==> config.mk <==
export PLATFORM = ihp-sg13g2
export DESIGN_NAME = traffic_light_monitor
export DESIGN_NICKNAME = d
export VERILOG_FILES = /design/src/rtl/traffic_pkg.sv /design/src/rtl/lamp_decode.sv /design/src/rtl/traffic_light_monitor.sv
export SDC_FILE = /design/constraint.sdc
export NUM_CORES = 1
export LEC_CHECK = 0
export ABC_AREA = 1
export BUFFER_PORTS_ARGS = -buffer_cell sg13g2_buf_2
export CORE_ASPECT_RATIO = 1.1
export CORE_UTILIZATION = 45
export DETAILED_ROUTE_END_ITERATION = 16
export GPL_ROUTABILITY_DRIVEN = 1
export PLACE_DENSITY = 0.68
export SLEW_MARGIN = 5
export SYNTH_ARGS = -nofsm -noshare
export SYNTH_HDL_FRONTEND = slang
export SYNTH_SLANG_ARGS = --single-unit
==> constraint.sdc <==
create_clock -name clk -period 2.9 [get_ports clk]
set_input_delay 0.29 -clock clk [delete_from_list [all_inputs] [get_ports clk]]
set_output_delay 0.29 -clock clk [all_outputs]
set_load 0.1 [all_outputs]
==> src/rtl/traffic_pkg.sv <==
// Shared types for the intersection lamp interface: phases, per-approach lamp
// codes, monitor states and fault codes.
package traffic_pkg;

    typedef enum logic [1:0] {
        NSG_EWR = 2'd0,
        NSY_EWR = 2'd1,
        NSR_EWG = 2'd2,
        NSR_EWY = 2'd3
    } phase_e;

    typedef enum logic [1:0] {
        LAMP_R       = 2'd0,
        LAMP_Y       = 2'd1,
        LAMP_G       = 2'd2,
        LAMP_INVALID = 2'd3
    } lamp_e;

    typedef enum logic [1:0] {
        ST_INIT  = 2'd0,
        ST_RUN   = 2'd1,
        ST_FAULT = 2'd2
    } mon_state_e;

    localparam logic [2:0] FC_NONE        = 3'd0;
    localparam logic [2:0] FC_CONFLICT    = 3'd1;
    localparam logic [2:0] FC_INVALID     = 3'd2;
    localparam logic [2:0] FC_SEQUENCE    = 3'd3;
    localparam logic [2:0] FC_SHORT_GREEN = 3'd4;
    localparam logic [2:0] FC_SHORT_YEL   = 3'd5;
    localparam logic [2:0] FC_WATCHDOG    = 3'd6;

    // Phases advance 0->1->2->3->0; the 2-bit wrap gives the 3->0 step.
    function automatic phase_e next_phase(phase_e p);
        return phase_e'(p + 2'd1);
    endfunction

endpackage

==> src/rtl/lamp_decode.sv <==
// Maps one approach's red/yellow/green drives to a lamp code; any pattern
// other than exactly one lamp lit is INVALID.
module lamp_decode
    import traffic_pkg::*;
(
    input  logic       red_i,
    input  logic       yellow_i,
    input  logic       green_i,
    output logic [1:0] code_o
);

    always_comb begin
        case ({red_i, yellow_i, green_i})
            3'b100:  code_o = LAMP_R;
            3'b010:  code_o = LAMP_Y;
            3'b001:  code_o = LAMP_G;
            default: code_o = LAMP_INVALID;
        endcase
    end

endmodule

==> src/rtl/traffic_light_monitor.sv <==
// Safety monitor for the lamp interface: samples the six drives, tracks the
// phase, and latches a sticky fault code with a flashing-red request.
module traffic_light_monitor
    import traffic_pkg::*;
#(
    parameter int unsigned MIN_GREEN     = 25_000_000,
    parameter int unsigned MIN_YELLOW    = 5_000_000,
    parameter int unsigned MAX_PHASE     = 100_000_000,
    parameter int unsigned GLITCH_CYCLES = 16,
    parameter int unsigned FLASH_HALF    = 25_000_000
) (
    input  logic        clk,
    input  logic        reset_n,
    input  logic        red_ns,
    input  logic        yellow_ns,
    input  logic        green_ns,
    input  logic        red_ew,
    input  logic        yellow_ew,
    input  logic        green_ew,
    input  logic        clear_fault,
    output logic        fault,
    output logic [2:0]  fault_code,
    output logic [1:0]  phase,
    output logic        phase_valid,
    output logic        flash_red,
    output logic [15:0] cycle_count
);

    localparam int GW = $clog2(GLITCH_CYCLES + 1);
    localparam int FW = $clog2(FLASH_HALF + 1);
    localparam logic [GW-1:0] GLITCH_MAX = GW'(GLITCH_CYCLES);
    localparam logic [FW-1:0] FLASH_LAST = FW'(FLASH_HALF - 1);

    logic [5:0]    lamps_q;
    mon_state_e    state_q;
    phase_e        phase_q, dec_phase;
    logic [31:0]   cnt_q, cnt_d;
    logic [GW-1:0] glitch_q, glitch_d;
    logic [FW-1:0] flash_cnt_q;
    logic          exempt_q, fault_q, flash_q, valid_q;
    logic [2:0]    code_q, pat_code, viol_code;
    logic [15:0]   cycles_q;
    logic [1:0]    ns_code, ew_code;
    logic          pat_valid, conflict, glitch_hit, is_trans, legal;

    lamp_decode u_dec_ns (
        .red_i    (lamps_q[5]),
        .yellow_i (lamps_q[4]),
        .green_i  (lamps_q[3]),
        .code_o   (ns_code)
    );

    lamp_decode u_dec_ew (
        .red_i    (lamps_q[2]),
        .yellow_i (lamps_q[1]),
        .green_i  (lamps_q[0]),
        .code_o   (ew_code)
    );

    always_comb begin
        conflict  = (lamps_q[4] | lamps_q[3]) & (lamps_q[1] | lamps_q[0]);
        pat_valid = 1'b1;
        dec_phase = NSG_EWR;
        if      (ns_code == LAMP_G && ew_code == LAMP_R) dec_phase = NSG_EWR;
        else if (ns_code == LAMP_Y && ew_code == LAMP_R) dec_phase = NSY_EWR;
        else if (ns_code == LAMP_R && ew_code == LAMP_G) dec_phase = NSR_EWG;
        else if (ns_code == LAMP_R && ew_code == LAMP_Y) dec_phase = NSR_EWY;
        else                                             pat_valid = 1'b0;

        // Saturating run length of non-phase samples
        if (pat_valid)                    glitch_d = '0;
        else if (glitch_q == GLITCH_MAX)  glitch_d = glitch_q;
        else                              glitch_d = glitch_q + GW'(1);
        glitch_hit = (glitch_d == GLITCH_MAX);

        is_trans = (state_q == ST_RUN) && pat_valid && (dec_phase != phase_q);
        legal    = (dec_phase == next_phase(phase_q));

        if ((state_q == ST_INIT && pat_valid) || is_trans) cnt_d = 32'd1;
        else if (cnt_q == '1)                              cnt_d = cnt_q;
        else                                               cnt_d = cnt_q + 32'd1;

        // Pattern checks stay live in FAULT so they can override a clear
        pat_code  = conflict ? FC_CONFLICT : (glitch_hit ? FC_INVALID : FC_NONE);
        viol_code = pat_code;
        if (viol_code == FC_NONE) begin
            if (is_trans && !legal)
                viol_code = FC_SEQUENCE;
            else if (is_trans && !exempt_q && !phase_q[0] && cnt_q < MIN_GREEN)
                viol_code = FC_SHORT_GREEN;
            else if (is_trans && !exempt_q && phase_q[0] && cnt_q < MIN_YELLOW)
                viol_code = FC_SHORT_YEL;
            else if (cnt_d >= MAX_PHASE)
                viol_code = FC_WATCHDOG;
        end
    end

    always_ff @(posedge clk or negedge reset_n) begin
        if (!reset_n) begin
            lamps_q     <= '0;
            state_q     <= ST_INIT;
            phase_q     <= NSG_EWR;
            cnt_q       <= '0;
            glitch_q    <= '0;
            flash_cnt_q <= '0;
            exempt_q    <= 1'b0;
            fault_q     <= 1'b0;
            flash_q     <= 1'b0;
            valid_q     <= 1'b0;
            code_q      <= FC_NONE;
            cycles_q    <= '0;
        end else begin
            lamps_q  <= {red_ns, yellow_ns, green_ns, red_ew, yellow_ew, green_ew};
            glitch_q <= glitch_d;
            case (state_q)
                ST_INIT, ST_RUN: begin
                    if (viol_code != FC_NONE) begin
                        state_q     <= ST_FAULT;
                        fault_q     <= 1'b1;
                        code_q      <= viol_code;
                        flash_q     <= 1'b1;
                        flash_cnt_q <= '0;
                        valid_q     <= 1'b0;
                    end else begin
                        cnt_q <= cnt_d;
                        if (state_q == ST_INIT && pat_valid) begin
                            state_q  <= ST_RUN;
                            phase_q  <= dec_phase;
                            exempt_q <= 1'b1;
                            valid_q  <= 1'b1;
                        end else if (is_trans) begin
                            phase_q  <= dec_phase;
                            exempt_q <= 1'b0;
                            if (phase_q == NSR_EWY) cycles_q <= cycles_q + 16'd1;
                        end
                    end
                end
                ST_FAULT: begin
                    if (clear_fault && pat_code != FC_NONE) begin
                        code_q      <= pat_code;
                        flash_q     <= 1'b1;
                        flash_cnt_q <= '0;
                    end else if (clear_fault) begin
                        state_q     <= ST_INIT;
                        fault_q     <= 1'b0;
                        code_q      <= FC_NONE;
                        flash_q     <= 1'b0;
                        flash_cnt_q <= '0;
                        cnt_q       <= '0;
                        glitch_q    <= '0;
                        exempt_q    <= 1'b0;
                    end else if (flash_cnt_q == FLASH_LAST) begin
                        flash_q     <= ~flash_q;
                        flash_cnt_q <= '0;
                    end else begin
                        flash_cnt_q <= flash_cnt_q + FW'(1);
                    end
                end
                default: state_q <= ST_INIT;
            endcase
        end
    end

    assign fault       = fault_q;
    assign fault_code  = code_q;
    assign phase       = phase_q;
    assign phase_valid = valid_q;
    assign flash_red   = flash_q;
    assign cycle_count = cycles_q;

endmodule
==> results of run 1 <==
[final cells by class]
type | count | area [um^2]
Clock inverter | 1 | 5.44
Inverter | 102 | 577
Sequential cell | 95 | 4660
Clock buffer | 17 | 749
Multi-Input combinational cell | 471 | 4340
Timing Repair Buffer | 109 | 896
Fill cell | 1210 | 10000
[repair_timing]
action / in CTS / in global routing
hold buffers: 0 / 0
hold endpoints to repair: 0 / 0
endpoints found under the setup margin: 0 / 74
gates resized for setup: 0 / 14
setup buffers: 0 / 26
[how the worst min path moves through the flow]
| stage | endpoint | slack (ps) |
|---|---|---|
| CTS | lamps_q[5] | 60 |
| global route | lamps_q[5] | 40 |
| finish | lamps_q[5] | 80 |
| floorplan | flash_cnt_q[2] | 270 |
| detailed placement | cycle_count[10] | 280 |
| global placement | cycle_count[6] | 280 |
[where the power goes]
part	switching, W	internal (W)
clock network	0.000381	0.000826
logic	0.000561	0.000281
registers	0.000105	0.00205
total	0.00105	0.00316
[synthesized netlist by cell type]
cell type,count
nand3b_1,3
nor3_2,4
nor2b_1,11
xnor2_1,26
a21o_1,3
nor4_1,8
nand3_1,42
buf_4,3
o21ai_1,70
nand2b_1,11
a21oi_1,49
inv_1,90
nor2_2,21
dfrbpq_1,95
a22oi_1,3
a21oi_2,5
buf_16,2
nor3_1,11
nor2_1,69
xor2_1,7
buf_2,3
nand4_1,11
buf_1,6
or2_1,3
and2_1,1
inv_2,12
buf_8,5
nand2_2,12
nor2b_2,2
nand2_1,99
[metal layers]
layer	vias up	wire length, um	global-route usage (%)
Metal1	2508	-	-
Metal2	2092	9220	17.7
Metal3	121	6830	10.2
Metal4	0	593	0.0804
Metal5	-	0	0
[stage by stage]
step                      hold WS, ps  setup TNS [ps]  instances  cell area, um^2  util, %
final                            80.2               0        795            11200     52.8
after CTS                        64.6               0        769            11000     51.7
after floorplan                   270               0        687             9890        -
after global placement            281               0        751            10200     48.2
after global routing             37.6            -329        795            11200     52.8
after detailed placement          283               0        751            10200     48.2
[flip-flops by register name (all words and copies together) (netlist names), 2 cells and up]
signal       count
cnt_q           32
cycle_count     16
flash_cnt_q     25
fault_code       3
glitch_q         5
lamps_q          6
state_q          2
phase            2
[critical path: cells and delay by family (launching register included)]
family / cells / cell delay [ps]
AO/OA/AOI/OAI: 2 / 140
buffers and inverters: 12 / 620
flip-flops: 1 / 220
AND/OR/NAND/NOR: 19 / 1620
[logic make-up after synthesis]
logic type,share of synthesized area (%)
DFF,47.1
AOI/OAI and AO/OA,12.4
buffers and inverters,9.10
xor gates and xnor gates,4.84
and+or+nand+nor,26.6
==> qor.csv, run 1 <==
stage,metric,value,unit
status,status,"complete, but fails checks",
status,failed_checks,fanout limit,
critical_path,reg2reg_from,flash_cnt_q[0],
cts,clkSinkCount,95,
flow_run,cap_violations,0,
critical_path,crit_start,flash_cnt_q[0],
pwr,power_leakage,688,nW
floorplan,core,21300,um^2
global_routing,grt_pass1_vias,4554,
global_routing,antenna_found_initial,0,
floorplan,die-area,33600,um^2
global_routing,grt.total_usage,6.77,%
cts,numCtsBuffers,17,
sta,finalCriticalPeriod,2720,ps
sta,postLayoutSetupSlackWorst,176,ps
global_routing,grt_max_degree,17,
route,dr_total_vias,4721,
critical_path,required,3060,ps
final_layout,final_common_cell,nand2_1,
cts,cts_root_buf,buf_8,
pwr,total_power,0.00420,W
placed_design,place_ws,76.6,ps
critical_path,arrival,2880,ps
final_layout,most-common-layout-cells,"nand2_1, dfrbpq_1, inv_1",
yosys,synthTopCellsByArea,"dfrbpq_1, nand2_1, o21ai_1",
route,finalWirelength,16600,um
placed_design,place.gp.congestion,0.471,
route,route.detailed.drc,0,
critical_path,reg2reg_to,flash_cnt_q[23],
critical_path,setup.worst_path.end,flash_cnt_q[23],
final_layout,area_growth,13.5,%
floorplan,nWellTaps,0,
final_layout,antennaDiodeCount,0,
final_layout,drive_gt1_share,15.8,%
sta,timing_hold_violations_final,0,
sta,worst_pin_slew,247,ps
route,detail_route.wl_per_cell,20.9,um
yosys,ys_seq_area_share,47.1,%
critical_path,endpoint_kind,flop,
cts,h-tree-depth,4,
cts,cts_tree,built,
critical_path,path_max_fanout,4,
critical_path,slowest_delay,220,ps
min_path,min_path_type,primary input to flop,
min_path,min_path_cells,1,
route,dr.pass1.iters,4,
final_layout,fin_nets,805,
global_routing,grt_pass1_wl,26900,um
yosys,synth_area,9890,um^2
critical_path,cpMaxStageDelayCell,dfrbpq_1,
placed_design,io_buffers,32,
sta,drv_fanout,1,
sta,worst_clock_skew,10.9,ps
route,viasPerCell,5.94,
global_routing,globalRouteOverflowTotal,0,
yosys,synth_warnings,1,
critical_path,cp-start-kind,flop,
floorplan,die-width,176,um
floorplan,die_y,190,um
floorplan,io_pins,33,
yosys,yosys.cell_types.count,30,
yosys,synth_nets,696,
yosys,synth_cells,687,
yosys,synth.avg_cell_area,14.4,um^2
route,postRouteAntennaNets,0,
sta,clock.fmax,367,MHz
yosys,yosysTopAreaCell,dfrbpq_1,
sta,setup_violations,0,
critical_path,r2r_cells,33,
yosys,synth_seq_cells,95,
floorplan,initial_core_util,46.5,%
cts,clk_pin_slew,30,ps
critical_path,path_class,flop to flop,
floorplan,num_rows,40,
cts,clk_latency,300,ps
sta,relSlewSlack,90.1,%
pwr,power_density,375,nW/um^2
sta,fin_crit_sh,93.9,%
route,first_iter_violations,279,
pwr,vdd_drop_max,7280,uV
sta,maxSlewViolCount,0,
yosys,synthDominantCellAreaShare,47.1,%
placed_design,hpwlAfterDp,12700,um
min_path,hp-start,red_ns,
critical_path,rrSetupSlack,180,ps
cts,cts_buffer_depth,2,
(Power assumes the default switching activity.)
==> inputs of run 2 (changes only) <==
Settings changed: MAX_ROUTING_LAYER from default to Metal4.
==> qor.csv, run 2 (synthesis results as in run 1) <==
stage,metric,value,unit,change
floorplan,die_y,190,um,unchanged
final_layout,largest_reg_flops,32,,unchanged
sta,relSlewSlack,89.9,%,was 90.1%
status,status,"complete, but fails checks",,unchanged
floorplan,num_rows,40,,unchanged
route,postRouteAntennaNets,0,,unchanged
final_layout,fin_nets,803,,was 805
global_routing,grt_max_degree,17,,unchanged
floorplan,nWellTaps,0,,unchanged
final_layout,top_register,cnt_q,,unchanged
sta,drv_fanout,1,,unchanged
sta,fin_crit_sh,94.3,%,was 93.9%
global_routing,grt_pass1_wl,26900,um,about the same
critical_path,path_buf_inv,11,,was 12
floorplan,die-width,176,um,unchanged
critical_path,worst-path-stages,32,,was 33
critical_path,r2r_cells,32,,was 33
route,viasPerCell,5.94,,about the same
critical_path,endpoint_kind,flop,,unchanged
final_layout,antennaDiodeCount,0,,unchanged
critical_path,arrival,2900,ps,was 2880 ps
cts,numCtsBuffers,17,,unchanged
final_layout,area_growth,13.7,%,was 13.5%
pwr,power_leakage,687,nW,was 688 nW
sta,worst_clock_skew,9.23,ps,was 10.9 ps
route,first_iter_violations,292,,was 279
critical_path,cpMaxStageDelayCell,dfrbpq_1,,unchanged
final_layout,final_common_cell,nand2_1,,unchanged
global_routing,grt.total_usage,9.38,%,was 6.77%
pwr,p_clk_share,28.6,%,was 28.7%
route,finalWirelength,16700,um,was 16600 um
cts,cts_root_buf,buf_8,,unchanged
pwr,power_density,376,nW/um^2,was 375 nW/um^2
placed_design,hpwlAfterDp,12700,um,unchanged
sta,finalCriticalPeriod,2730,ps,was 2720 ps
min_path,min_path_cells,1,,unchanged
critical_path,slowest_delay,200,ps,was 220 ps
cts,ctsHoldBuffers,0,,unchanged
pwr,swShare,25.0,%,was 24.9%
route,dr_total_vias,4707,,was 4721
critical_path,cp-start-kind,flop,,unchanged
placed_design,place_area,10200,um^2,unchanged
cts,h-tree-depth,4,,unchanged
critical_path,setup.worst_path.end,flash_cnt_q[24],,was flash_cnt_q[23]
critical_path,reg2reg_from,flash_cnt_q[1],,was flash_cnt_q[0]
pwr,p_switching,0.00105,W,about the same
final_layout,post-route-util,52.9,%,was 52.8%
sta,maxSlewViolCount,0,,unchanged
global_routing,globalRouteOverflowTotal,0,,unchanged
global_routing,antenna_found_initial,0,,unchanged
pwr,seqPwrFrac,51.1,%,was 51.3%
cts,clkSinkCount,95,,unchanged
critical_path,critical-path-top-delay-family,simple AND/OR/NAND/NOR gates,,unchanged
pwr,p_int,0.00317,W,was 0.00316 W
critical_path,path_class,flop to flop,,unchanged
sta,clock.fmax,366,MHz,was 367 MHz
final_layout,final_area,11200,um^2,about the same
sta,setup_violations,0,,unchanged
global_routing,grt_pass1_vias,4579,,was 4554
status,failed_checks,fanout limit,,unchanged
cts,clk_pin_slew,30,ps,about the same
final_layout,drive_gt1_share,16.3,%,was 15.8%
cts,cts_tree,built,,unchanged
placed_design,io_buffers,32,,unchanged
pwr,total_power,0.00423,W,was 0.00420 W
critical_path,path_max_fanout,4,,unchanged
min_path,min_path_type,primary input to flop,,unchanged
critical_path,crit_start,flash_cnt_q[1],,was flash_cnt_q[0]
sta,whs,83.9,ps,was 80.2 ps
pwr,vdd_drop_max,7130,uV,was 7280 uV
cts,cts_buffer_depth,2,,unchanged
flow_run,cap_violations,0,,unchanged
floorplan,die-area,33600,um^2,unchanged
critical_path,required,3060,ps,about the same
sta,timing_hold_violations_final,0,,unchanged
route,route.detailed.drc,0,,unchanged
route,dr.pass1.iters,4,,unchanged
sta,worst_pin_slew,253,ps,was 247 ps
pwr,p_comb_share,20.3,%,was 20.0%
floorplan,core,21300,um^2,unchanged
critical_path,reg2reg_to,flash_cnt_q[24],,was flash_cnt_q[23]
critical_path,rrSetupSlack,170,ps,was 180 ps
route,detail_route.wl_per_cell,21.1,um,was 20.9 um
floorplan,initial_core_util,46.5,%,unchanged
floorplan,io_pins,33,,unchanged
cts,clk_latency,290,ps,was 300 ps
final_layout,most-common-layout-cells,"nand2_1, dfrbpq_1, inv_1",,unchanged
placed_design,place.gp.congestion,0.580,,was 0.471
==> run 2: power by group through the flow <==
stage | sequential, W | clock [W] | combinational [W]
6_report | 0.00216 | 0.00121 | 0.000858
3_5_place_dp | 0.00217 | 0 | 0.000822
3_3_place_gp | 0.00216 | 0 | 0.000805
2_1_floorplan | 0.00225 | 0 | 0.000578
5_1_grt | 0.00217 | 0.00127 | 0.000953
4_1_cts | 0.00215 | 0.00123 | 0.000825
==> run 2: worst min path at each step <==
stage	start	endpoint	slack, ps
after global placement	cycle_count[6]	cycle_count[6]	280
after floorplan	flash_cnt_q[2]	flash_cnt_q[2]	270
final	red_ns	lamps_q[5]	80
after CTS	red_ns	lamps_q[5]	60
after global routing	red_ns	lamps_q[5]	50
after detailed placement	cycle_count[10]	cycle_count[10]	280
==> run 2: cell type report <==
class	instances	area, um^2
fill	1212	10000
sequential	95	4660
multi-input combinational	471	4340
timing repair buffer	107	909
clock buffer	17	749
inverter	102	577
clock inverter	1	5.44
==> run 2: through the flow <==
step | TNS [ps] | setup WS, ps | std cells
global route | -832 | -50.0 | 793
finish | 0 | 165 | 793
CTS | 0 | 27.3 | 769
floorplan | 0 | 517 | 687
global placement | 0 | 129 | 751
detailed placement | 0 | 76.6 | 751
==> run 2: timing repair <==
action,4_1_cts,5_1_grt
resized for setup,0,19
setup buffers,0,24
setup endpoints to repair,0,78
==> run 2: layer usage <==
metal / vias up / track usage [%] / wire length [um]
Metal5: - / - / 0
Metal4: 0 / 0.0804 / 496
Metal2: 2094 / 17.6 / 9410
Metal3: 111 / 10.2 / 6790
Metal1: 2502 / - / -
==> inputs of run 3 (changes only) <==
Settings changed: CTS_BUF_LIST from default to sg13g2_buf_16.
==> qor.csv, run 3 (synthesis results as in run 1) <==
stage,metric,value,unit,change
critical_path,critical-path-top-delay-family,simple AND/OR/NAND/NOR gates,,unchanged
final_layout,area_growth,13.8,%,was 13.7%
cts,numCtsBuffers,17,,unchanged
cts,clkSinkCount,95,,unchanged
min_path,min_path_type,primary input to flop,,unchanged
sta,finalCriticalPeriod,2720,ps,was 2730 ps
route,finalWirelength,16700,um,about the same
global_routing,grt_pass1_wl,27000,um,was 26900 um
cts,h-tree-depth,4,,unchanged
pwr,total_power,0.00423,W,about the same
route,first_iter_violations,309,,was 292
sta,maxSlewViolCount,0,,unchanged
sta,whs,160,ps,was 83.9 ps
pwr,seqPwrFrac,51.0,%,was 51.1%
global_routing,globalRouteOverflowTotal,0,,unchanged
critical_path,path_class,flop to flop,,unchanged
route,dr_wl_metal3,6800,um,was 6790 um
route,wl_metal4,704,um,was 496 um
cts,clk_latency,220,ps,was 290 ps
final_layout,largest_reg_flops,32,,unchanged
pwr,power_density,376,nW/um^2,about the same
pwr,vdd_drop_max,12800,uV,was 7130 uV
sta,worst_clock_skew,12.2,ps,was 9.23 ps
placed_design,place.gp.congestion,0.580,,unchanged
global_routing,antenna_found_initial,0,,unchanged
final_layout,top_register,cnt_q,,unchanged
floorplan,core,21300,um^2,unchanged
cts,cts_root_buf,buf_16,,was buf_8
placed_design,hpwlAfterDp,12700,um,unchanged
status,failed_checks,fanout limit,,unchanged
route,detail_route.wl_per_cell,21.1,um,about the same
route,drt-metal2-wl,9250,um,was 9410 um
critical_path,path_buf_inv,12,,was 11
status,status,"complete, but fails checks",,unchanged
pwr,swShare,24.9,%,was 25.0%
cts,cts_buffer_depth,2,,unchanged
floorplan,io_pins,33,,unchanged
critical_path,rrSetupSlack,180,ps,was 170 ps
final_layout,antennaDiodeCount,0,,unchanged
pwr,p_comb_share,20.0,%,was 20.3%
floorplan,die-area,33600,um^2,unchanged
sta,setup_violations,0,,unchanged
route,highest_layer,Metal4,,unchanged
route,route.detailed.drc,0,,unchanged
final_layout,drive_gt1_share,15.8,%,was 16.3%
critical_path,slowest_delay,210,ps,was 200 ps
route,dr_total_vias,4698,,was 4707
sta,clock.fmax,367,MHz,was 366 MHz
floorplan,nWellTaps,0,,unchanged
pwr,p_switching,0.00105,W,about the same
critical_path,endpoint_kind,flop,,unchanged
placed_design,io_buffers,32,,unchanged
global_routing,grt_pass1_vias,4569,,was 4579
final_layout,most-common-layout-cells,"nand2_1, dfrbpq_1, inv_1",,unchanged
critical_path,cp-start-kind,flop,,unchanged
sta,fin_crit_sh,93.9,%,was 94.3%
critical_path,path_max_fanout,4,,unchanged
cts,cts_tree,built,,unchanged
sta,drv_fanout,1,,unchanged
route,viasPerCell,5.91,,was 5.94
route,postRouteAntennaNets,0,,unchanged
global_routing,grt_max_degree,17,,unchanged
critical_path,required,2980,ps,was 3060 ps
critical_path,arrival,2810,ps,was 2900 ps
placed_design,place_ws,76.6,ps,unchanged
final_layout,final_common_cell,nand2_1,,unchanged
floorplan,initial_core_util,46.5,%,unchanged
floorplan,num_rows,40,,unchanged
pwr,power_leakage,688,nW,was 687 nW
critical_path,cpMaxStageDelayCell,dfrbpq_1,,unchanged
sta,worst_pin_slew,251,ps,was 253 ps
floorplan,die_y,190,um,unchanged
pwr,p_clk_share,29.0,%,was 28.6%
flow_run,cap_violations,0,,unchanged
sta,timing_hold_violations_final,0,,unchanged
cts,clk_pin_slew,20,ps,was 30 ps
route,dr.pass1.iters,4,,unchanged
sta,relSlewSlack,90.0,%,was 89.9%
pwr,p_int,0.00318,W,was 0.00317 W
final_layout,fillCellCount,1208,,was 1212
floorplan,die-width,176,um,unchanged
sta,tns,0,ps,unchanged
sta,postLayoutSetupSlackWorst,177,ps,was 165 ps
global_routing,grt.total_usage,9.38,%,unchanged
cts,ctsHoldBuffers,0,,unchanged
final_layout,fin_nets,805,,was 803
[run 3: cell types whose count changed in the layout (fill, tap and decap cells not counted)]
cell	delta
buf_8	-3
dfrbpq_1	+1
buf_1	+4
buf_4	+1
buf_2	-1
buf_16	+1
dfrbpq_2	-1
[run 3: worst reg2reg max path, delay by kind of cell (launching register included)]
family	cells	stage delay (ps)
flops	1	210
simple gates	19	1630
buf+inv	12	620
compound gates	2	140
[run 3: through the flow]
| step | instances | area (um^2) | utilization, % |
|---|---|---|---|
| after floorplan | 687 | 9890 | - |
| after global placement | 751 | 10200 | 48.2 |
| after detailed placement | 751 | 10200 | 48.2 |
| after CTS | 769 | 11000 | 51.8 |
| after global routing | 795 | 11200 | 52.9 |
| final | 795 | 11200 | 52.9 |
[run 3: power by group through the flow]
stage               combinational [W]  clock, W  sequential (W)
floorplan                    0.000578         0         0.00225
global placement             0.000805         0         0.00216
detailed placement           0.000822         0         0.00217
CTS                          0.000825   0.00125         0.00216
global route                 0.000939   0.00129         0.00218
finish                       0.000844   0.00123         0.00216
[run 3: worst paths after layout]
path / start / depth (start not counted) / endpoint
worst min-delay path: red_ns / 1 / lamps_q[5]
max in group asynchronous: reset_n / 4 / cnt_q[22]
worst min register to register: cycle_count[10] / 1 / cycle_count[10]
worst max register to register: flash_cnt_q[0] / 33 / flash_cnt_q[23]
worst max-delay path: flash_cnt_q[0] / 33 / flash_cnt_q[23]
min in group asynchronous: reset_n / 1 / phase[1]
[run 3: cell type report]
cell class | count | area, um^2 | area share [%]
repair buffers | 109 | 896 | 7.97
clock buffers | 17 | 771 | 6.86
inverters | 102 | 577 | 5.13
multi-input cells | 471 | 4340 | 38.6
flip-flops and latches | 95 | 4660 | 41.4
clock inverters | 1 | 5.44 | 0.0484
[run 3: per-layer routing]
| layer | vias up | GRT usage [%] |
|---|---|---|
| Metal1 | 2507 | - |
| Metal2 | 2070 | 17.7 |
| Metal3 | 121 | 10.1 |
| Metal4 | 0 | 0.0804 |
| Metal5 | - | - |
[run 3: what timing repair did]
action / CTS / global route
endpoints found under the setup margin: 0 / 74
resized for setup: 0 / 14
setup buffers: 0 / 26
